The PDK used here is IHP SG13G2 with a modified .lib file: the timing, capacitance and power values were changed, while the .lef, .gds and wire RC files are unchanged. All results below are for the modified .lib, and differ from what the original PDK gives.

==> config.mk <==
export PLATFORM = ihp-sg13g2
export DESIGN_NAME = aes_byte_loader
export DESIGN_NICKNAME = d
export VERILOG_FILES = /design/src/rtl/aes_byte_loader.sv
export SDC_FILE = /design/constraint.sdc
export NUM_CORES = 1
export LEC_CHECK = 0
export BUFFER_PORTS_ARGS = -buffer_cell sg13g2_buf_2
export CORE_ASPECT_RATIO = 0.5
export CORE_MARGIN = 22
export CORE_UTILIZATION = 35
export CTS_BUF_LIST = sg13g2_buf_4 sg13g2_buf_8
export CTS_CLUSTER_DIAMETER = 200
export DETAILED_ROUTE_END_ITERATION = 16
export LIB_FILES = /design/modified/sg13g2_stdcell_typ_1p20V_25C.lib
export PLACE_DENSITY_LB_ADDON = 0.3
export SLEW_MARGIN = 20
export SYNTH_ARGS = -nofsm -noshare
export SYNTH_HDL_FRONTEND = slang
export SYNTH_SLANG_ARGS = --single-unit
==> constraint.sdc <==
create_clock -name clk -period 3.7 [get_ports clk]
set_clock_uncertainty 0.15 [all_clocks]
set_input_delay 0.37 -clock clk [delete_from_list [all_inputs] [get_ports clk]]
set_output_delay 0.37 -clock clk [all_outputs]
set_load 0.05 [all_outputs]
==> src/rtl/aes_byte_loader.sv <==
// Byte-stream front end for the AES-128 encryption controller: gathers key and plaintext bytes, starts the core, streams the cipher back.
// Optional build macro AES_BYTE_LOADER_KEY_REUSE_EN keeps the key across frames so later frames carry plaintext only.
module aes_byte_loader #(
    parameter int TIMEOUT_CICLOS  = 4096,
    parameter int LARGURA_TIMEOUT = 13
) (
    input  logic         clk,
    input  logic         rst,
    input  logic [7:0]   rx_byte,
    input  logic         rx_valid,
    output logic         rx_ready,
    output logic [7:0]   tx_byte,
    output logic         tx_valid,
    input  logic         tx_ready,
    output logic [127:0] chave,
    output logic [127:0] palavra,
    output logic         start,
    input  logic [127:0] cifra,
    input  logic         done,
    output logic         busy,
    output logic         erro
);

    localparam logic [2:0] RX_CHAVE   = 3'd0;
    localparam logic [2:0] RX_PALAVRA = 3'd1;
    localparam logic [2:0] DISPARO    = 3'd2;
    localparam logic [2:0] ESPERA     = 3'd3;
    localparam logic [2:0] TX         = 3'd4;

    // The DISPARO cycle counts as the first timeout cycle, so erro rises
    // exactly TIMEOUT_CICLOS cycles after the start pulse.
    localparam logic [LARGURA_TIMEOUT-1:0] LIMITE = LARGURA_TIMEOUT'(TIMEOUT_CICLOS - 2);

    logic [2:0]                 state;
    logic [3:0]                 cnt;
    logic [LARGURA_TIMEOUT-1:0] tmo;
    logic [127:0]               cifra_reg;
    logic [6:0]                 base;
    logic                       rx_fire;
    logic                       tx_fire;
    logic [2:0]                 after_tx;

`ifdef AES_BYTE_LOADER_KEY_REUSE_EN
    logic chave_ok;
    assign after_tx = chave_ok ? RX_PALAVRA : RX_CHAVE;
`else
    assign after_tx = RX_CHAVE;
`endif

    // Byte k lands at bit offset 8*(15-k); ~cnt is 15-cnt for a 4-bit count.
    assign base     = {~cnt, 3'b000};
    assign rx_ready = !rst && (state == RX_CHAVE || state == RX_PALAVRA);
    assign rx_fire  = rx_valid && rx_ready;
    assign tx_valid = (state == TX);
    assign tx_fire  = tx_valid && tx_ready;
    assign tx_byte  = cifra_reg[base +: 8];
    assign start    = (state == DISPARO);
    assign busy     = (state == DISPARO) || (state == ESPERA) || (state == TX);

    always_ff @(posedge clk) begin
        if (rst) begin
            state     <= RX_CHAVE;
            cnt       <= 4'd0;
            tmo       <= '0;
            chave     <= '0;
            palavra   <= '0;
            cifra_reg <= '0;
            erro      <= 1'b0;
`ifdef AES_BYTE_LOADER_KEY_REUSE_EN
            chave_ok  <= 1'b0;
`endif
        end else begin
            if (rx_fire) begin
                erro <= 1'b0;
            end
            case (state)
                RX_CHAVE: begin
                    if (rx_fire) begin
                        chave[base +: 8] <= rx_byte;
                        cnt              <= cnt + 4'd1;
                        if (cnt == 4'd15) begin
                            state <= RX_PALAVRA;
                        end
                    end
                end
                RX_PALAVRA: begin
                    if (rx_fire) begin
                        palavra[base +: 8] <= rx_byte;
                        cnt                <= cnt + 4'd1;
                        if (cnt == 4'd15) begin
                            state <= DISPARO;
                        end
                    end
                end
                DISPARO: begin
                    tmo   <= '0;
                    state <= ESPERA;
                end
                ESPERA: begin
                    if (done) begin
                        cifra_reg <= cifra;
                        cnt       <= 4'd0;
                        state     <= TX;
`ifdef AES_BYTE_LOADER_KEY_REUSE_EN
                        chave_ok  <= 1'b1;
`endif
                    end else if (tmo == LIMITE) begin
                        erro  <= 1'b1;
                        cnt   <= 4'd0;
                        state <= RX_CHAVE;
`ifdef AES_BYTE_LOADER_KEY_REUSE_EN
                        chave_ok <= 1'b0;
`endif
                    end else begin
                        tmo <= tmo + LARGURA_TIMEOUT'(1);
                    end
                end
                TX: begin
                    if (tx_fire) begin
                        cnt <= cnt + 4'd1;
                        if (cnt == 4'd15) begin
                            state <= after_tx;
                        end
                    end
                end
                default: begin
                    state <= RX_CHAVE;
                    cnt   <= 4'd0;
                end
            endcase
        end
    end

endmodule
==> ihp-sg13g2_excerpts/config.mk <==
# From ihp-sg13g2/config.mk (excerpt)
# The design's config.mk overrides what is set with ?=.
export DONT_USE_CELLS += \
sg13g2_lgcp_1 \
sg13g2_sighold \
sg13g2_slgcp_1 \
sg13g2_dfrbp_2
export MIN_ROUTING_LAYER    ?= Metal2
export MAX_ROUTING_LAYER    ?= Metal5
==> ihp-sg13g2_excerpts/tech.lef <==
# From ihp-sg13g2/lef/sg13g2_tech.lef (excerpt)
LAYER Metal1
  TYPE ROUTING ;
  DIRECTION HORIZONTAL ;
  PITCH 0.42 ;
  WIDTH 0.16 ;
END Metal1
LAYER Metal2
  TYPE ROUTING ;
  DIRECTION VERTICAL ;
  PITCH 0.48 ;
  WIDTH 0.20 ;
END Metal2
LAYER Metal3
  TYPE ROUTING ;
  DIRECTION HORIZONTAL ;
  PITCH 0.42 ;
  WIDTH 0.20 ;
END Metal3
LAYER Metal4
  TYPE ROUTING ;
  DIRECTION VERTICAL ;
  PITCH 0.48 ;
  WIDTH 0.20 ;
END Metal4
LAYER Metal5
  TYPE ROUTING ;
  DIRECTION HORIZONTAL ;
  PITCH 0.42 ;
  WIDTH 0.20 ;
END Metal5
# From ihp-sg13g2/lef/sg13g2_stdcell.lef (excerpt)
SITE CoreSite
  CLASS CORE ;
  SIZE 0.48 BY 3.78 ;
END CoreSite
==> ihp-sg13g2_excerpts/setRC.tcl <==
# From ihp-sg13g2/setRC.tcl (excerpt)
# kohm/um and pF/um, for estimates until the routed wires are extracted.
set_layer_rc -layer Metal2 -resistance 2.53519E-03 -capacitance 1.69121E-04
set_layer_rc -layer Metal3 -resistance 1.54329E-03 -capacitance 1.82832E-04
set_layer_rc -layer Metal4 -resistance 6.31424E-04 -capacitance 1.66454E-04
set_layer_rc -layer Metal5 -resistance 6.84051E-04 -capacitance 8.57431E-05
set_wire_rc -signal -resistance 2.07259E-03 -capacitance 1.73072E-04
set_wire_rc -clock -resistance 2.48603E-03 -capacitance 1.44812E-04
==> ihp-sg13g2_excerpts/modified/cells.lib <==
/* Modified .lib (not the original IHP SG13G2 values) */
/* An excerpt, not the whole library; the values are the modified ones that the flow read. Cells:
   for some kinds of gate, the type with the most instances after synthesis of the first run. Some
   cells of the worst setup path after layout of the first run are included. Some of that path's
   arcs have their delay table, with only the index points near the path's slews and loads. Further
   tables are examples, with their first few index points only. Everything else is left out. */
/* /design/modified/sg13g2_stdcell_typ_1p20V_25C.lib (modified) */
library (sg13g2_stdcell_typ_1p20V_25C) {
  delay_model : table_lookup;
  capacitive_load_unit (1,pf);
  leakage_power_unit : "1pW";
  time_unit : "1ns";
  voltage_unit : "1V";
  input_threshold_pct_fall : 50;
  input_threshold_pct_rise : 50;
  nom_voltage : 1.2;
  output_threshold_pct_fall : 50;
  output_threshold_pct_rise : 50;
  slew_lower_threshold_pct_fall : 20;
  slew_lower_threshold_pct_rise : 20;
  slew_upper_threshold_pct_fall : 80;
  slew_upper_threshold_pct_rise : 80;
  power_lut_template (POWER_7x7ds1) {
    variable_1 : input_transition_time;
    variable_2 : total_output_net_capacitance;
  }
  lu_table_template (TIMING_DELAY_7x7ds1) {
    variable_1 : input_net_transition;
    variable_2 : total_output_net_capacitance;
  }
  power_lut_template (passive_POWER_7x1ds1) {
    variable_1 : input_transition_time;
  }
  cell (sg13g2_a21oi_1) {
    area : 9.072;
    cell_leakage_power : 130.504;
    pin (Y) {
      direction : "output";
      function : "!((A1*A2)+B1)";
      timing () {
        related_pin : "A2";
        timing_sense : negative_unate;
        timing_type : combinational;
        cell_fall (TIMING_DELAY_7x7ds1) {
          index_1 ("0.0966, 0.174");
          index_2 ("0.001, 0.0234, 0.039");
          values ( \
            "0.0819535, 0.198409, 0.27134", \
            "0.103345, 0.234953, 0.31082" \
          );
        }
      }
      internal_power () {
        related_pin : "B1";
        rise_power (POWER_7x7ds1) {
          index_1 ("0.0186, 0.0966");
          index_2 ("0.001, 0.0234, 0.039");
          values ( \
            "0.00295441, 0.00354387, 0.00348949", \
            "0.0028761, 0.00321601, 0.00327929" \
          );
        }
      }
    }
    pin (A1) {
      direction : "input";
      capacitance : 0.00229058;
    }
    pin (A2) {
      direction : "input";
      capacitance : 0.00231761;
    }
    pin (B1) {
      direction : "input";
      capacitance : 0.0021875;
    }
  }
  cell (sg13g2_and2_1) {
    area : 9.072;
    cell_leakage_power : 316.503;
    pin (X) {
      direction : "output";
      function : "(A*B)";
      timing () {
        related_pin : "A";
        timing_sense : positive_unate;
        timing_type : combinational;
        cell_rise (TIMING_DELAY_7x7ds1) {
          index_1 ("0.0186, 0.0966");
          index_2 ("0.001, 0.0234");
          values ( \
            "0.0974573, 0.198571", \
            "0.144776, 0.24732" \
          );
        }
      }
    }
    pin (A) {
      direction : "input";
      capacitance : 0.00190692;
    }
    pin (B) {
      direction : "input";
      capacitance : 0.00190209;
    }
  }
  cell (sg13g2_buf_1) {
    area : 7.2576;
    cell_leakage_power : 122.452;
    pin (X) {
      direction : "output";
      function : "A";
      timing () {
        related_pin : "A";
        timing_sense : positive_unate;
        timing_type : combinational;
        cell_rise (TIMING_DELAY_7x7ds1) {
          index_1 ("0.174, 0.3294, 0.6408, 1.263");
          index_2 ("0.001, 0.0234, 0.039, 0.0648");
          values ( \
            "0.187856, 0.30911, 0.387961, 0.518165", \
            "0.240563, 0.366894, 0.445597, 0.575213", \
            "0.311421, 0.450704, 0.528732, 0.658183", \
            "0.406817, 0.570461, 0.648347, 0.776765" \
          );
        }
      }
    }
    pin (A) {
      direction : "input";
      capacitance : 0.00192388;
    }
  }
  cell (sg13g2_dfrbpq_1) {
    area : 48.9888;
    cell_leakage_power : 964.875;
    pin (Q) {
      direction : "output";
      function : "IQ";
      timing () {
        related_pin : "CLK";
        timing_sense : non_unate;
        timing_type : rising_edge;
        cell_rise (TIMING_DELAY_7x7ds1) {
          index_1 ("0.0186, 0.0966, 0.174");
          index_2 ("0.001, 0.0234, 0.039");
          values ( \
            "0.232905, 0.330118, 0.394659", \
            "0.288886, 0.386956, 0.45167", \
            "0.327132, 0.425023, 0.48972" \
          );
        }
      }
    }
    pin (CLK) {
      direction : "input";
      capacitance : 0.00221574;
      internal_power () {
        rise_power (passive_POWER_7x1ds1) {
          index_1 ("0.0186, 0.0966");
          values ( \
            "0.0117096, 0.0113001" \
          );
        }
      }
    }
    pin (D) {
      direction : "input";
      capacitance : 0.0011357;
    }
    pin (RESET_B) {
      direction : "input";
      capacitance : 0.00406933;
    }
    ff (IQ,IQN) {
      clear : "RESET_B'";
      clocked_on : "CLK";
      next_state : "D";
    }
  }
  cell (sg13g2_inv_1) {
    area : 5.4432;
    cell_leakage_power : 103.325;
    pin (Y) {
      direction : "output";
      function : "!(A)";
      timing () {
        related_pin : "A";
        timing_sense : negative_unate;
        timing_type : combinational;
        cell_rise (TIMING_DELAY_7x7ds1) {
          index_1 ("0.0186, 0.0966");
          index_2 ("0.001, 0.0234");
          values ( \
            "0.0411294, 0.169794", \
            "0.0796668, 0.254758" \
          );
        }
      }
    }
    pin (A) {
      direction : "input";
      capacitance : 0.00289612;
    }
  }
  cell (sg13g2_mux4_1) {
    area : 38.1024;
    cell_leakage_power : 516.122;
    pin (X) {
      direction : "output";
      function : "(A0*(!S0*!S1))+(A1*(S0*!S1))+(A2*(!S0*S1))+(A3*(S0*S1))";
      timing () {
        related_pin : "A0";
        timing_sense : positive_unate;
        timing_type : combinational;
        cell_rise (TIMING_DELAY_7x7ds1) {
          index_1 ("0.0186, 0.0966, 0.174");
          index_2 ("0.001, 0.0234, 0.039");
          values ( \
            "0.270861, 0.427835, 0.51642", \
            "0.335779, 0.493018, 0.581637", \
            "0.390066, 0.549173, 0.637833" \
          );
        }
      }
    }
    pin (A0) {
      direction : "input";
      capacitance : 0.00308846;
    }
    pin (A1) {
      direction : "input";
      capacitance : 0.00306331;
    }
    pin (A2) {
      direction : "input";
      capacitance : 0.00308697;
    }
    pin (A3) {
      direction : "input";
      capacitance : 0.00315552;
    }
    pin (S0) {
      direction : "input";
      capacitance : 0.00915615;
    }
    pin (S1) {
      direction : "input";
      capacitance : 0.00557004;
    }
  }
  cell (sg13g2_nand2_1) {
    area : 7.2576;
    cell_leakage_power : 108.057;
    pin (Y) {
      direction : "output";
      function : "!(A*B)";
      timing () {
        related_pin : "B";
        timing_sense : negative_unate;
        timing_type : combinational;
        cell_rise (TIMING_DELAY_7x7ds1) {
          index_1 ("0.174, 0.3294, 0.6408, 1.263");
          index_2 ("0.001, 0.0234");
          values ( \
            "0.12792, 0.326114", \
            "0.163061, 0.431361", \
            "0.206137, 0.584801", \
            "0.254381, 0.783684" \
          );
        }
      }
      internal_power () {
        related_pin : "B";
        rise_power (POWER_7x7ds1) {
          index_1 ("0.0186, 0.0966");
          index_2 ("0.001, 0.0234");
          values ( \
            "0.00345267, 0.00371381", \
            "0.00318265, 0.00347287" \
          );
        }
      }
    }
    pin (A) {
      direction : "input";
      capacitance : 0.00305909;
    }
    pin (B) {
      direction : "input";
      capacitance : 0.00315681;
    }
  }
  cell (sg13g2_nor2_1) {
    area : 7.2576;
    cell_leakage_power : 126.044;
    pin (Y) {
      direction : "output";
      function : "!(A+B)";
    }
    pin (A) {
      direction : "input";
      capacitance : 0.00234132;
    }
    pin (B) {
      direction : "input";
      capacitance : 0.00224768;
    }
  }
  cell (sg13g2_nor4_1) {
    area : 10.8864;
    pin (Y) {
      direction : "output";
      function : "!(A+B+C+D)";
      timing () {
        related_pin : "D";
        timing_sense : negative_unate;
        timing_type : combinational;
        cell_rise (TIMING_DELAY_7x7ds1) {
          index_1 ("0.0186, 0.0966");
          index_2 ("0.001, 0.0234");
          values ( \
            "0.137575, 0.65752", \
            "0.184779, 0.706689" \
          );
        }
      }
    }
    pin (A) {
      direction : "input";
      capacitance : 0.0022998;
    }
    pin (B) {
      direction : "input";
      capacitance : 0.00231231;
    }
    pin (C) {
      direction : "input";
      capacitance : 0.00228869;
    }
    pin (D) {
      direction : "input";
      capacitance : 0.00218109;
    }
  }
  cell (sg13g2_o21ai_1) {
    area : 9.072;
    cell_leakage_power : 224.153;
    pin (Y) {
      direction : "output";
      function : "!((A1+A2)*B1)";
      timing () {
        related_pin : "A1";
        timing_sense : negative_unate;
        timing_type : combinational;
        cell_rise (TIMING_DELAY_7x7ds1) {
          index_1 ("0.0186, 0.0966, 0.174");
          index_2 ("0.001, 0.0234, 0.039");
          values ( \
            "0.0782046, 0.261644, 0.387251", \
            "0.111558, 0.299557, 0.425496", \
            "0.133244, 0.332005, 0.458405" \
          );
        }
      }
    }
    pin (A1) {
      direction : "input";
      capacitance : 0.00249495;
    }
    pin (A2) {
      direction : "input";
      capacitance : 0.00247204;
    }
    pin (B1) {
      direction : "input";
      capacitance : 0.00237513;
    }
  }
  cell (sg13g2_or2_1) {
    area : 9.072;
    cell_leakage_power : 168.896;
    pin (X) {
      direction : "output";
      function : "(A+B)";
      timing () {
        related_pin : "A";
        timing_sense : positive_unate;
        timing_type : combinational;
        cell_rise (TIMING_DELAY_7x7ds1) {
          index_1 ("0.0186, 0.0966, 0.174");
          index_2 ("0.001, 0.0234, 0.039");
          values ( \
            "0.102024, 0.221437, 0.300051", \
            "0.16929, 0.289651, 0.36836", \
            "0.21267, 0.334604, 0.413239" \
          );
        }
      }
    }
    pin (A) {
      direction : "input";
      capacitance : 0.00274031;
    }
    pin (B) {
      direction : "input";
      capacitance : 0.0025498;
    }
  }
  cell (sg13g2_tiehi) {
    area : 7.2576;
    cell_leakage_power : 129.487;
    pin (L_HI) {
      direction : "output";
      function : "1";
    }
  }
  cell (sg13g2_xnor2_1) {
    area : 14.5152;
    cell_leakage_power : 360.319;
    pin (Y) {
      direction : "output";
      function : "!(A^B)";
      timing () {
        related_pin : "A";
        timing_sense : non_unate;
        timing_type : combinational;
        cell_rise (TIMING_DELAY_7x7ds1) {
          index_1 ("0.0186, 0.0966");
          index_2 ("0.001, 0.0234");
          values ( \
            "0.0870338, 0.298264", \
            "0.1311, 0.349733" \
          );
        }
      }
    }
    pin (A) {
      direction : "input";
      capacitance : 0.00489096;
    }
    pin (B) {
      direction : "input";
      capacitance : 0.00442683;
    }
  }
}
The following results are with the modified .lib, not the original.
## Word level (Yosys, flattened, before mapping)

Cells that the tools add are included.

- Word-level logic and storage cells: 70
- Memory bits (writable): 0
- Memories kept: 0
- Bits in latches: 0
- Input bits: 141
- Flip-flop bits (word level): 405
- Memory bits (read-only): 0

- Multipliers: 0
- Eq/ne operators: 16
- Add/subtract/negate cells: 3
- Order comparisons: 0
- Reduce and logical (&&, ||, !) cells: 16
- Divide/modulo/power cells: 0
- Bitwise operators: 2
- Shift operators: 3
- Muxes and demuxes: 23

Operators by type and width:

| cell | count |
|---|---|
| $bwmux W128 | 2 |
| $shift A8 B9 Y128 const A | 1 |
| $shiftx A128 B8 Y8 | 1 |
| $shiftx A8 B9 Y128 | 1 |
| $mux W13 | 2 |
| $pmux W13 S2 | 1 |
| $mux W3 | 8 |
| $mux W4 | 4 |
| $pmux W4 S4 | 1 |
| $pmux W3 S5 | 1 |
| $add A13 B1 Y13 const B | 1 |
| $eq A13 B12 Y1 const B | 1 |
| $ne A2 B1 Y1 const B | 5 |
| $neg A7 Y9 | 1 |
| $ne A2 B2 Y1 const B | 4 |
| $reduce_and A7 Y1 | 1 |
| $eq A3 B2 Y1 const B | 2 |
| $reduce_and A2 Y1 | 3 |
| $add A4 B1 Y4 const B | 1 |
| $eq A4 B4 Y1 const B | 1 |
| $mux W1 | 4 |
| $not A4 Y4 | 1 |
| $reduce_and A4 Y1 | 1 |
| $eq A3 B1 Y1 const B | 1 |
| 10 further kinds | 14 |

## Depth between registers and ports, before layout

Gate-level depths: netlist of the first run.

- Word-level depth: 8
- Depth in mapped cells: 10

## Worst setup path before layout of the first run

Ideal clock, no wire load.

- Kind: reg-to-output
- Start: reg cnt[0]
- End: out tx_byte[0]
- Stages on the path, launching flop included: 6
- Path buffers: 3
- Setup slack: 0.630 ns
- Arrival time: 2.550 ns
- Path through: dfrbpq_1 buf_2 buf_2 buf_2 mux4_1 mux4_1

- Longest elaborated chain between the ends: 2

RTL lines:

| item | RTL line | RTL |
|---|---|---|
| from (decl) | 35 | `logic [3:0] cnt;` |
| from (signal assigned) | 80 | `cnt <= cnt + 4'd1;` |
| from (signal assigned) | 89 | `cnt <= cnt + 4'd1;` |
| from (signal assigned) | 120 | `cnt <= cnt + 4'd1;` |
| $not A4 Y4 | 51 | `assign base = {~cnt, 3'b000};` |
| $shiftx A128 B8 Y8 | 56 | `assign tx_byte = cifra_reg[base +: 8];` |
| to (decl) | 12 | `output logic [7:0] tx_byte,` |

Every way passes these cells.

## Worst setup path in the final report of the first run

- Start: in rx_valid
- End: reg chave[86]

- Longest elaborated chain between the ends: 2

RTL lines:

| item | RTL line | RTL |
|---|---|---|
| from (decl) | 10 | `input logic rx_valid,` |
| $logic_and A1 B1 Y1 | 53 | `assign rx_fire = rx_valid && rx_ready;` |
| $reduce_and A2 Y1 (no source line) | - |  |
| to (signal, indexed assignment) | 79 | `chave[base +: 8] <= rx_byte;` |
| to (decl) | 15 | `output logic [127:0] chave,` |

Every way passes these cells.
A chain may end at the register's enable or synchronous reset.

## The excerpt's cells in the synthesized netlist of the first run

Instances and area:

| cell type | count | area (sq um) |
|---|---|---|
| nand2_1 | 653 | 4739.2 |
| dfrbpq_1 | 405 | 19840.5 |
| a21oi_1 | 377 | 3420.1 |
| buf_1 | 135 | 979.8 |
| o21ai_1 | 58 | 526.2 |
| mux4_1 | 40 | 1524.1 |
| nor2_1 | 30 | 217.7 |
| and2_1 | 28 | 254.0 |
| inv_1 | 8 | 43.5 |
| or2_1 | 6 | 54.4 |
| xnor2_1 | 5 | 72.6 |
| nor4_1 | 5 | 54.4 |
| tiehi | 1 | 7.3 |
| other types (25) | 251 | 2734.2 |
| all cells | 2002 | 34468.1 |

## Slew, load and delay along the final worst setup path of the first run

With extracted wires. A load is pins plus wire; the timer also models wire resistance, so a delay can differ from the table's value at that load.

- Kind: input-to-reg
- Input arrival: 0.3700 ns

Arc by arc:

| cell type | arc | transitions | input wire delay (ns) | slew at the input (ns) | fanout | output load (pF) | cell delay (ns) |
|---|---|---|---|---|---|---|---|
| dlygate4sd3_1 | A to X | rise to rise | 0.0001 | 0.0001 | 1 | 0.0044 | 0.6286 |
| buf_2 | A to X | rise to rise | 0.0000 | 0.0714 | 2 | 0.0081 | 0.1672 |
| nand2b_1 | B to Y | rise to fall | 0.0000 | 0.0543 | 1 | 0.0138 | 0.2053 |
| buf_1 | A to X | fall to fall | 0.0003 | 0.1799 | 7 | 0.0437 | 0.3794 |
| buf_1 | A to X | fall to fall | 0.0004 | 0.2548 | 3 | 0.0109 | 0.2645 |
| nor4_1 | D to Y | fall to rise | 0.0001 | 0.0876 | 2 | 0.0057 | 0.2898 |
| buf_1 | A to X | rise to rise | 0.0000 | 0.3462 | 7 | 0.0360 | 0.4343 |
| buf_1 | A to X | rise to rise | 0.0008 | 0.2774 | 3 | 0.0141 | 0.2958 |
| nand2b_1 | B to Y | rise to fall | 0.0001 | 0.1278 | 8 | 0.0360 | 0.4534 |
| nand2_1 | B to Y | fall to rise | 0.0003 | 0.4215 | 1 | 0.0032 | 0.2059 |
| a21oi_1 | A2 to Y | rise to fall | 0.0000 | 0.1706 | 1 | 0.0044 | 0.1225 |

- Arrival time: 3.8189 ns
- Required time: 4.0006 ns
- Setup slack: 0.1816 ns

The following results are with the modified .lib, not the original.
==> summary.log, run 1 <==
qor: global_route.first_pass_grt_wire_length 137800 µm
qor: yosys.ys_seq_elements 405
qor: yosys.ys.flop_type dfrbpq_1
qor: layout.share_of_layout_cells_above_drive_strength_1 17.20%
qor: run_status.status finished, final reports clean
qor: sta.layout_min_cycle_time 3518 ps
qor: worst_setup_path.timing.critical_path.to chave[86]
qor: worst_setup_path.launching_instance_or_port_of_the_critical_path rx_valid
qor: min_path.min-delay-path-class in -> reg
qor: worst_setup_path.crit_type in -> reg
qor: detailed_routing.vias 16970
qor: detailed_routing.metal3RoutedLength 35660 µm
qor: placed_design.dp_hpwl 75270 µm
qor: detailed_routing.detailedRoute.firstIterationViolations 1050
qor: clock_network.bufs_on_longest_clock_path 3
qor: yosys.netlist_instances 2002
qor: worst_setup_path.r2r_cells 7
qor: worst_setup_path.rr_startpoint state[0]
qor: clock_network.clk_transition_reported_paths 60 ps
qor: worst_setup_path.data_required_time_at_the_worst_endpoint 4000 ps
qor: worst_setup_path.cp.arrival 3820 ps
qor: floorplanning.floorplan.die_area 129700 µm²
qor: placed_design.portBuffers 409
qor: floorplanning.ios 410
qor: worst_setup_path.r2r_setup_slack 320 ps
qor: detailed_routing.drt-pass1-iter-count 5
qor: yosys.syn_area 34470 µm²
qor: layout.filler_cell_count 5743
qor: placed_design.globalplace.congestion 0.5093
qor: layout.non_filler_instances 3064
qor: placed_design.place_inst 2861
qor: global_route.grt_usage 9.345%
qor: yosys.synthesis.yosys.warnings 1
qor: clock_network.cts.sinks 405
qor: sta.hold_violations 0
qor: detailed_routing.total_length_of_routed_metal4_wires 2796 µm
qor: worst_setup_path.crit_top_cell buf_1
qor: detailed_routing.drt-vias-per-instance 5.539
qor: power.worst_voltage_drop_across_the_vdd_grid 10900 µV
qor: sta.min_period_over_period 95.09%
qor: run.max_cap_viol_count 0
qor: floorplanning.initial_utilization 35.45%
qor: detailed_routing.route.detailed.drc 0
qor: global_route.grt_max_degree 9
qor: sta.max-slew-margin-rel 58.62%
qor: min_path.min-delay-start rx_byte[3]
qor: layout.finish.net_count 3201
qor: clock_network.clock-root-buffer buf_8
qor: yosys.seq_area_frac_synth 57.56%
qor: sta.rsz0062_at_grt no
qor: worst_setup_path.worstPathMaxFanout 8
qor: power.power.total 10.02 mW
qor: layout.final-seq-area 19840 µm²
qor: worst_setup_path.regToRegEndpoint cifra_reg[59]
qor: sta.slew_at_the_pin_closest_to_its_max_slew_limit 1038 ps
qor: layout.num_antenna_cells 0
qor: global_route.gr-total-overflow 0
qor: worst_setup_path.cells_traversed_along_the_worst_timing_path dlygate4sd3_1 > buf_2 > nand2b_1 > buf_1 > buf_1 > nor4_1 > buf_1 > buf_1 > nand2b_1 > nand2_1 > a21oi_1
qor: detailed_routing.number_of_nets_with_antenna_violations_after_routing 0
qor: global_route.antenna_found_initial 0
qor: floorplanning.rows 58
qor: clock_network.tritoncts_clock_tree built
qor: floorplanning.fp.dieH 265.9 µm
qor: sta.setup_tns 0 ps
qor: floorplanning.tap_cell_count 0
qor: yosys.synth_area_per_cell 17.22 µm²
qor: power.cellLeakagePower 7334 nW
qor: yosys.yosysUniqueCellTypes 38
qor: clock_network.clock_tree.htree_level_count 3
qor: global_route.first_global_vias 17350
qor: sta.finalSetupViolCount 0
qor: clock_network.total_cts_buffers 60
qor: worst_setup_path.worstSetupStartpointType input port
qor: worst_setup_path.crit_path_max_incr_delay 630 ps
qor: floorplanning.floorplan.core_area 97240 µm²
qor: detailed_routing.avg_wl_per_cell 31.04 µm
qor: sta.number_of_max_fanout_violations_in_the_final_report 0
qor: layout.multi_input_area 12780 µm²
qor: detailed_routing.detail_route.wirelength.metal2 56660 µm
qor: clock_network.worstSkewPairLatency 650 ps
qor: worst_setup_path.critPathCaptureType flip-flop
qor: sta.max_clock_freq 284.2 MHz
qor: worst_setup_path.cpMaxStageDelayCell dlygate4sd3_1
qor: sta.timing_max_transition_violations_final 0
qor: detailed_routing.routed_wl 95110 µm
qor: power.p_per_area 222.1 nW/µm²
qor: floorplanning.dieWidth 487.8 µm
qor: sta.final.hold.worst_slack 61.63 ps
qor: layout.area_growth_syn_to_layout 30.95%
-- through the flow --
stage               util [%]  worst slack [ps]  area (µm²)
finish                 46.42             181.7       45140
global route           46.42             14.42       45140
CTS                    46.27             2.424       44990
detailed placement     42.32             86.82       41150
global placement       42.32             102.3       41150
floorplan                  -             630.3       37400
-- placed cells by master, fill, tap and decap left out, types with 29 or more instances in the layout --
cell,instances
nand3_1,67
o21ai_1,58
dfrbpq_1,403
nand2b_1,33
nor2_1,29
buf_1,230
tiehi,405
mux4_1,40
dlygate4sd3_1,134
buf_2,414
nand2_1,653
a21oi_1,377
buf_8,74
-- metal layers --
| layer | vias to the layer above | track usage [%] | part of all wire, % |
|---|---|---|---|
| Metal4 | 0 | 0.1543 | 2.9 |
| Metal3 | 338 | 12.83 | 37 |
| Metal2 | 7898 | 25.86 | 60 |
| Metal5 | - | 0 | 0 |
| Metal1 | 8737 | - | - |
-- kinds of logic after synthesis --
group                  share of synthesized area [%]
flip-flops                                     57.56
AO/OA/AOI/OAI                                  11.63
XOR/XNOR                                      0.3369
buffers and inverters                          5.359
AND/OR/NAND/NOR                                20.25
multiplexers                                   4.843
other                                        0.02106
-- where the power goes --
group / total [mW] / internal, mW / switching [mW]
registers: 6.24 / 6.23 / 0.00522
logic: 0.574 / 0.362 / 0.211
clock network: 3.21 / 2.19 / 1.02
total: 10.0 / 8.78 / 1.23
-- worst min path at each step --
| stage | to | slack, ps | depth (start not counted) |
|---|---|---|---|
| 2_1_floorplan | tmo[12] | 240 | 2 |
| 3_3_place_gp | palavra[18] | 260 | 2 |
| 3_5_place_dp | palavra[52] | 260 | 2 |
| 4_1_cts | palavra[36] | 2 | 3 |
| 5_1_grt | palavra[115] | 20 | 3 |
| 6_report | palavra[75] | 60 | 3 |
-- Yosys cell counts, types with 2 or more instances --
| master | n | share of area (%) |
|---|---|---|
| buf_4 | 14 | 0.59 |
| o21ai_1 | 58 | 1.5 |
| nand3b_1 | 3 | 0.11 |
| buf_2 | 47 | 1.2 |
| nand2_1 | 653 | 14 |
| nor3_1 | 8 | 0.21 |
| nor2b_2 | 2 | 0.074 |
| nor4_1 | 5 | 0.16 |
| dfrbpq_1 | 405 | 58 |
| xnor2_1 | 5 | 0.21 |
| buf_1 | 135 | 2.8 |
| or2_1 | 6 | 0.16 |
| or3_1 | 3 | 0.11 |
| mux4_1 | 40 | 4.4 |
| a22oi_1 | 2 | 0.063 |
| nor2b_1 | 15 | 0.39 |
| nor4_2 | 4 | 0.25 |
| or4_1 | 3 | 0.13 |
| xor2_1 | 3 | 0.13 |
| nor2_1 | 30 | 0.63 |
| nand2_2 | 13 | 0.41 |
| mux2_1 | 8 | 0.42 |
| inv_1 | 8 | 0.13 |
| nand4_1 | 8 | 0.25 |
| nand2b_1 | 34 | 0.89 |
| a21oi_1 | 377 | 9.9 |
| nor2_2 | 4 | 0.13 |
| and2_1 | 28 | 0.74 |
| buf_8 | 6 | 0.41 |
| nand3_1 | 67 | 1.8 |
-- timing repair --
action,CTS,global route
setup endpoints to repair,8,14
setup buffers,0,3
gates resized for setup,25,12
endpoints found under the hold margin,135,2
hold buffers,132,2
-- worst max-delay path, delay by kind of cell --
kind                   cells  cell delay, ps
and+or+nand+nor            4            1160
AOI/OAI and AO/OA          1             120
buffers and inverters      6            2170
-- layout make-up --
| cell class | instances | area share [%] |
|---|---|---|
| inverter | 9 | 0.1126 |
| timing repair buffer | 795 | 17.64 |
| sequential | 405 | 43.96 |
| multi-input combinational | 1384 | 28.32 |
| clock buffer | 66 | 3.449 |
| tie | 405 | 6.512 |
Power figures use the tool's default switching activity.
==> run 2, diff against run 1 <==
- REMOVE_ABC_BUFFERS: not set -> 1
The following results are with the modified .lib, not the original.
==> summary.log, run 2 (synthesized netlist as in run 1, its figures left out) <==
qor: sta.max-slew-margin-rel 68.97% [+10 points]
qor: worst_setup_path.crit_type reg -> out
qor: power.power.switching_fraction 12.23% [-0.089 points]
qor: worst_setup_path.r2r_setup_slack 330 ps [about the same]
qor: clock_network.clock-root-buffer buf_8
qor: worst_setup_path.worst_path_dominant_cell_family multiplexers
qor: power.p_seq_share 62.3% [about the same]
qor: global_route.grt_max_degree 9 [unchanged]
qor: detailed_routing.drt-pass1-iter-count 4 [-1]
qor: power.switching_power 1.223 mW [-0.90%]
qor: clock_network.bufs_on_longest_clock_path 3 [unchanged]
qor: clock_network.tritoncts_clock_tree built
qor: floorplanning.ios 410 [unchanged]
qor: global_route.grt_use_metal2 24.90% [-0.96 points]
qor: layout.area_growth_syn_to_layout 30.60%
qor: sta.final.hold.worst_slack 69.97 ps [+8.342 ps]
qor: power.internal_power 8.775 mW [about the same]
qor: worst_setup_path.rr_startpoint cnt[0]
qor: min_path.min-delay-path-class in -> reg
qor: worst_setup_path.r2r_cells 7 [unchanged]
qor: power.share_clk_of_total_power 32.0% [about the same]
qor: floorplanning.fp.dieH 265.9 µm [unchanged]
qor: floorplanning.rows 58 [unchanged]
qor: floorplanning.initial_utilization 35.45% [unchanged]
qor: power.cellLeakagePower 7328 nW [about the same]
qor: placed_design.portBuffers 409 [unchanged]
qor: sta.min_period_over_period 93.02% [-2.1 points]
qor: worst_setup_path.crit_path_max_incr_delay 570 ps [-60 ps]
qor: clock_network.cts.sinks 405 [unchanged]
qor: global_route.grt_usage 8.908% [-0.44 points]
qor: global_route.groute.layer.metal3.usage 12.14% [-0.70 points]
qor: min_path.worst_hold_path.num_cells 3 [unchanged]
qor: detailed_routing.number_of_nets_with_antenna_violations_after_routing 0 [unchanged]
qor: sta.timing_max_transition_violations_final 0 [unchanged]
qor: worst_setup_path.cells_traversed_along_the_worst_timing_path buf_8 > buf_2 > mux4_1 > mux4_1 > buf_2
qor: power.worst_voltage_drop_across_the_vdd_grid 4282 µV [-61%]
qor: sta.final.setup.worst_slack 258.2 ps [+76.56 ps]
qor: detailed_routing.detail_route.wirelength.metal2 54750 µm [-3.4%]
qor: floorplanning.floorplan.core_area 97240 µm² [unchanged]
qor: detailed_routing.vias 16760 [-1.3%]
qor: sta.rsz0062_at_grt yes
qor: sta.hold_violations 0 [unchanged]
qor: detailed_routing.route.detailed.drc 0 [unchanged]
qor: worst_setup_path.worstSetupStartpointType flip-flop
qor: worst_setup_path.data_required_time_at_the_worst_endpoint 3180 ps [-820 ps]
qor: worst_setup_path.regToRegEndpoint chave[61]
qor: placed_design.dp_hpwl 70630 µm [-6.2%]
qor: sta.layout_min_cycle_time 3442 ps [-76.56 ps]
qor: sta.finalSetupViolCount 0 [unchanged]
qor: detailed_routing.routed_wl 90940 µm [-4.4%]
qor: run.max_cap_viol_count 0 [unchanged]
qor: floorplanning.tap_cell_count 0 [unchanged]
qor: placed_design.globalplace.congestion 0.5169 [+1.5%]
qor: min_path.worst_hold_path.endpoint palavra[32]
qor: layout.finish.net_count 3196 [-0.16%]
qor: global_route.grt.busiest_layer Metal2
qor: worst_setup_path.worstPathMaxFanout 6 [-2]
qor: placed_design.dp_slack -27.48 ps [-114.3 ps]
qor: clock_network.clock_tree.htree_level_count 3 [unchanged]
qor: power.power_frac_comb 5.7% [about the same]
qor: global_route.gr-total-overflow 0 [unchanged]
qor: worst_setup_path.critPathCaptureType output pin
qor: sta.number_of_max_fanout_violations_in_the_final_report 0 [unchanged]
qor: clock_network.total_cts_buffers 60 [unchanged]
qor: worst_setup_path.critPathBufInv 3 [-3]
qor: sta.max_clock_freq 290.5 MHz [+2.2%]
qor: layout.share_of_layout_cells_above_drive_strength_1 17.42% [+0.22 points]
qor: power.power.total 10.01 mW [-0.18%]
qor: worst_setup_path.cp.arrival 2920 ps [-900 ps]
qor: detailed_routing.detailedRoute.firstIterationViolations 816 [-22%]
qor: min_path.min-delay-start rx_byte[0]
qor: layout.commonest_non_fill_non_tap_cells_in_the_layout 653 x nand2_1, 425 x buf_2, 405 x dfrbpq_1, 405 x tiehi, 377 x a21oi_1
qor: sta.slew_at_the_pin_closest_to_its_max_slew_limit 778.0 ps [-259.6 ps]
qor: layout.fin_util 46.30% [-0.12 points]
qor: run_status.status finished, final reports clean
qor: worst_setup_path.cpMaxStageDelayCell mux4_1
qor: floorplanning.floorplan.die_area 129700 µm² [unchanged]
qor: clock_network.clk_transition_reported_paths 60 ps [about the same]
qor: power.p_per_area 222.3 nW/µm² [about the same]
qor: global_route.first_pass_grt_wire_length 132400 µm [-3.9%]
qor: detailed_routing.metal3RoutedLength 33900 µm [-4.9%]
qor: clock_network.worstSkewPairLatency 640 ps [about the same]
qor: worst_setup_path.launching_instance_or_port_of_the_critical_path cnt[0]
qor: detailed_routing.drt-vias-per-instance 5.478 [-1.1%]
qor: detailed_routing.avg_wl_per_cell 29.73 µm [-4.2%]
qor: layout.num_antenna_cells 0 [unchanged]
qor: global_route.first_global_vias 16930 [-2.4%]
qor: detailed_routing.total_length_of_routed_metal4_wires 2292 µm [-18%]
qor: layout.layout_commonest_cell nand2_1
qor: floorplanning.dieWidth 487.8 µm [unchanged]
qor: global_route.antenna_found_initial 0 [unchanged]
qor: global_route.grt.metal4_usage 0.01970% [-0.13 points]
[run 2: cell types whose count changed in the layout (fill, tap and decap cells not counted)]
cell and change:
buf_1 -13, buf_2 +11, buf_8 -5, buf_4 +3, dfrbpq_1 +2, dfrbpq_2 -2
buf_16 -1, nand2b_1 +1, nand2b_2 -1, nor2_1 -1, nor2_2 +1
[run 2: cell type report]
type	instances	area [µm²]
Clock buffer	66	1557
Fill cell	5770	52220
Inverter	9	50.80
Multi-Input combinational cell	1384	12780
Sequential cell	405	19840
Tie cell	405	2939
Timing Repair Buffer	790	7849
[run 2: repair_timing]
action,in CTS,in global routing
hold buffers,132,2
gates resized for setup,15,14
setup endpoints to repair,8,30
setup buffers,0,2
endpoints found under the hold margin,135,3
[run 2: tightest hold or removal path: stages]
cell and delay [ps]:
buf_2 220, nand2_1 120, a21oi_1 90
[run 2: stage by stage]
stage,std cells,setup TNS (ps),area (µm²)
detailed placement,2857,-104.7,41130
global placement,2857,0,41130
CTS,3055,0,44890
global route,3059,-58.35,45020
finish,3059,0,45020
floorplan,2203,-650640,35600
[run 2: routing by layer]
layer   vias to the layer above  part of all wire, %
Metal5                        -                    0
Metal4                        0                  2.5
Metal3                      319                   37
Metal2                     7721                   60
Metal1                     8718                    -
[run 2: worst max path at each step]
stage	endpoint	slack, ps	depth (start not counted)
CTS	tx_byte[4]	4	5
floorplan	cifra_reg[0]	-3410	4
detailed placement	chave[89]	-30	10
finish	tx_byte[3]	260	5
global route	palavra[41]	-30	6
global placement	chave[95]	130	10
[run 2: power groups by stage]
stage	Sequential, mW	Combinational [mW]	Clock, mW
global route	6.22	0.607	3.41
detailed placement	6.36	0.415	0
global placement	6.36	0.414	0
finish	6.23	0.567	3.20
floorplan	6.38	0.203	0
CTS	6.23	0.554	3.25
==> run 3, diff against run 2 <==
- HOLD_SLACK_MARGIN: not set -> 0.12
The following results are with the modified .lib, not the original.
==> summary.log, run 3 (synthesized netlist as in run 1, its figures left out) <==
qor: sta.rsz0062_at_grt yes
qor: clock_network.clock_tree.htree_level_count 3 [unchanged]
qor: sta.layout_min_cycle_time 3453 ps [+10.87 ps]
qor: worst_setup_path.r2r_setup_slack 430 ps [+100 ps]
qor: layout.layout_commonest_cell nand2_1
qor: detailed_routing.drt-vias-per-instance 5.485 [+0.12%]
qor: worst_setup_path.crit_type reg -> out
qor: worst_setup_path.worstSetupStartpointType flip-flop
qor: floorplanning.initial_utilization 35.45% [unchanged]
qor: run.max_cap_viol_count 0 [unchanged]
qor: detailed_routing.routed_wl 90940 µm [about the same]
qor: clock_network.worstSkewPairLatency 640 ps [about the same]
qor: global_route.grt_max_degree 9 [unchanged]
qor: detailed_routing.vias 16810 [+0.29%]
qor: global_route.antenna_found_initial 0 [unchanged]
qor: sta.slew_at_the_pin_closest_to_its_max_slew_limit 763.3 ps [-14.68 ps]
qor: detailed_routing.number_of_nets_with_antenna_violations_after_routing 0 [unchanged]
qor: sta.final.hold.worst_slack 285.2 ps [+215.2 ps]
qor: floorplanning.dieWidth 487.8 µm [unchanged]
qor: detailed_routing.detailedRoute.firstIterationViolations 784 [-3.9%]
qor: worst_setup_path.rr_startpoint cnt[0]
qor: placed_design.dp_hpwl 70630 µm [unchanged]
qor: run_status.status finished, final reports clean
qor: min_path.min-delay-start chave[21]
qor: sta.max_clock_freq 289.6 MHz [-0.31%]
qor: sta.hold_violations 0 [unchanged]
qor: clock_network.tritoncts_clock_tree built
qor: power.p_per_area 221.9 nW/µm² [-0.15%]
qor: worst_setup_path.r2r_cells 7 [unchanged]
qor: min_path.min-delay-path-class reg -> reg
qor: floorplanning.floorplan.die_area 129700 µm² [unchanged]
qor: worst_setup_path.worstPathMaxFanout 6 [unchanged]
qor: power.cellLeakagePower 7320 nW [-0.10%]
qor: floorplanning.rows 58 [unchanged]
qor: clock_network.clock-root-buffer buf_8
qor: sta.max-slew-margin-rel 69.56% [+0.59 points]
qor: placed_design.globalplace.congestion 0.5169 [unchanged]
qor: sta.finalSetupViolCount 0 [unchanged]
qor: layout.num_antenna_cells 0 [unchanged]
qor: layout.commonest_non_fill_non_tap_cells_in_the_layout 653 x nand2_1, 425 x buf_2, 405 x dfrbpq_1, 405 x tiehi, 377 x a21oi_1
qor: layout.share_of_layout_cells_above_drive_strength_1 17.40% [-0.028 points]
qor: clock_network.clk_transition_reported_paths 60 ps [about the same]
qor: worst_setup_path.critPathCaptureType output pin
qor: detailed_routing.avg_wl_per_cell 29.68 µm [-0.16%]
qor: global_route.first_pass_grt_wire_length 132600 µm [+0.13%]
qor: global_route.first_global_vias 16940 [+0.10%]
qor: clock_network.cts.sinks 405 [unchanged]
qor: power.worst_voltage_drop_across_the_vdd_grid 4260 µV [-0.50%]
qor: clock_network.total_cts_buffers 60 [unchanged]
qor: worst_setup_path.regToRegEndpoint chave[61]
qor: global_route.gr-total-overflow 0 [unchanged]
qor: layout.finish.net_count 3201 [+0.16%]
qor: layout.filler_cell_count 5763 [-0.12%]
qor: min_path.worst_hold_path.endpoint chave[21]
qor: layout.final-seq-area 19840 µm² [unchanged]
qor: placed_design.portBuffers 409 [unchanged]
qor: worst_setup_path.data_required_time_at_the_worst_endpoint 3180 ps [about the same]
qor: sta.setup_tns 0 ps [unchanged]
qor: worst_setup_path.cp.arrival 2930 ps [about the same]
qor: sta.min_period_over_period 93.31% [+0.29 points]
qor: detailed_routing.drt-pass1-iter-count 4 [unchanged]
qor: floorplanning.ios 410 [unchanged]
qor: min_path.worst_hold_path.num_cells 2 [-1]
qor: floorplanning.tap_cell_count 0 [unchanged]
qor: layout.area_growth_syn_to_layout 30.84%
qor: global_route.grt_usage 8.921% [+0.012 points]
qor: clock_network.bufs_on_longest_clock_path 3 [unchanged]
qor: sta.timing_max_transition_violations_final 0 [unchanged]
qor: floorplanning.fp.dieH 265.9 µm [unchanged]
qor: detailed_routing.route.detailed.drc 0 [unchanged]
qor: sta.number_of_max_fanout_violations_in_the_final_report 0 [unchanged]
qor: layout.multi_input_area 12780 µm² [unchanged]
qor: floorplanning.floorplan.core_area 97240 µm² [unchanged]
==> run 3: changes by cell type in the layout (fill, tap and decap cells not counted) <==
cell           change
dlygate4sd3_1      +5
==> run 3: stage by stage <==
step	utilization [%]	std cells	power, mW	cell area, µm²	setup WS (ps)
floorplan	-	2203	6.583	35600	-3407
global placement	42.29	2857	6.770	41130	129.2
detailed placement	42.29	2857	6.771	41130	-27.48
CTS	46.28	3062	10.04	45000	4.248
global route	46.38	3064	10.24	45100	-25.93
finish	46.38	3064	10.01	45100	247.3
==> run 3: cell type report <==
class                   instances  area share [%]
flip-flops and latches        405           43.99
multi-input cells            1384           28.34
repair buffers                795           17.59
tie cells                     405           6.518
clock buffers                  66           3.452
inverters                       9          0.1126
==> run 3: critical path, cell delays in order, from the launching register on <==
cell,delay (ps)
dfrbpq_1,390
buf_8,270
buf_2,270
mux4_1,570
mux4_1,460
buf_2,330
==> run 3: worst max-delay path by stage <==
stage / cells past startpoint / start / end
6_report: 5 / cnt[0] / tx_byte[3]
5_1_grt: 6 / cnt[0] / palavra[41]
4_1_cts: 5 / cnt[0] / tx_byte[4]
3_5_place_dp: 10 / rst / chave[89]
3_3_place_gp: 10 / rst / chave[95]
2_1_floorplan: 4 / state[1] / cifra_reg[0]
==> run 3: routing by layer <==
layer	GRT usage, %	part of all wire [%]	vias to the layer above	wire, µm
Metal5	0	0.0099	-	9
Metal4	0.01970	2.7	3	2412
Metal3	12.15	37	334	33840
Metal2	24.95	60	7741	54670
Metal1	-	-	8728	-
==> run 3: where the power goes <==
group | switching [mW] | internal (mW)
clock | 1.01 | 2.19
combinational | 0.211 | 0.360
sequential | 0.00436 | 6.23
total | 1.22 | 8.78
==> run 3: repair_timing <==
action	in CTS	in global routing
endpoints found under the setup margin	8	30
hold buffers	139	0
setup buffers	0	2
hold endpoints to repair	158	0
resized for setup	15	14
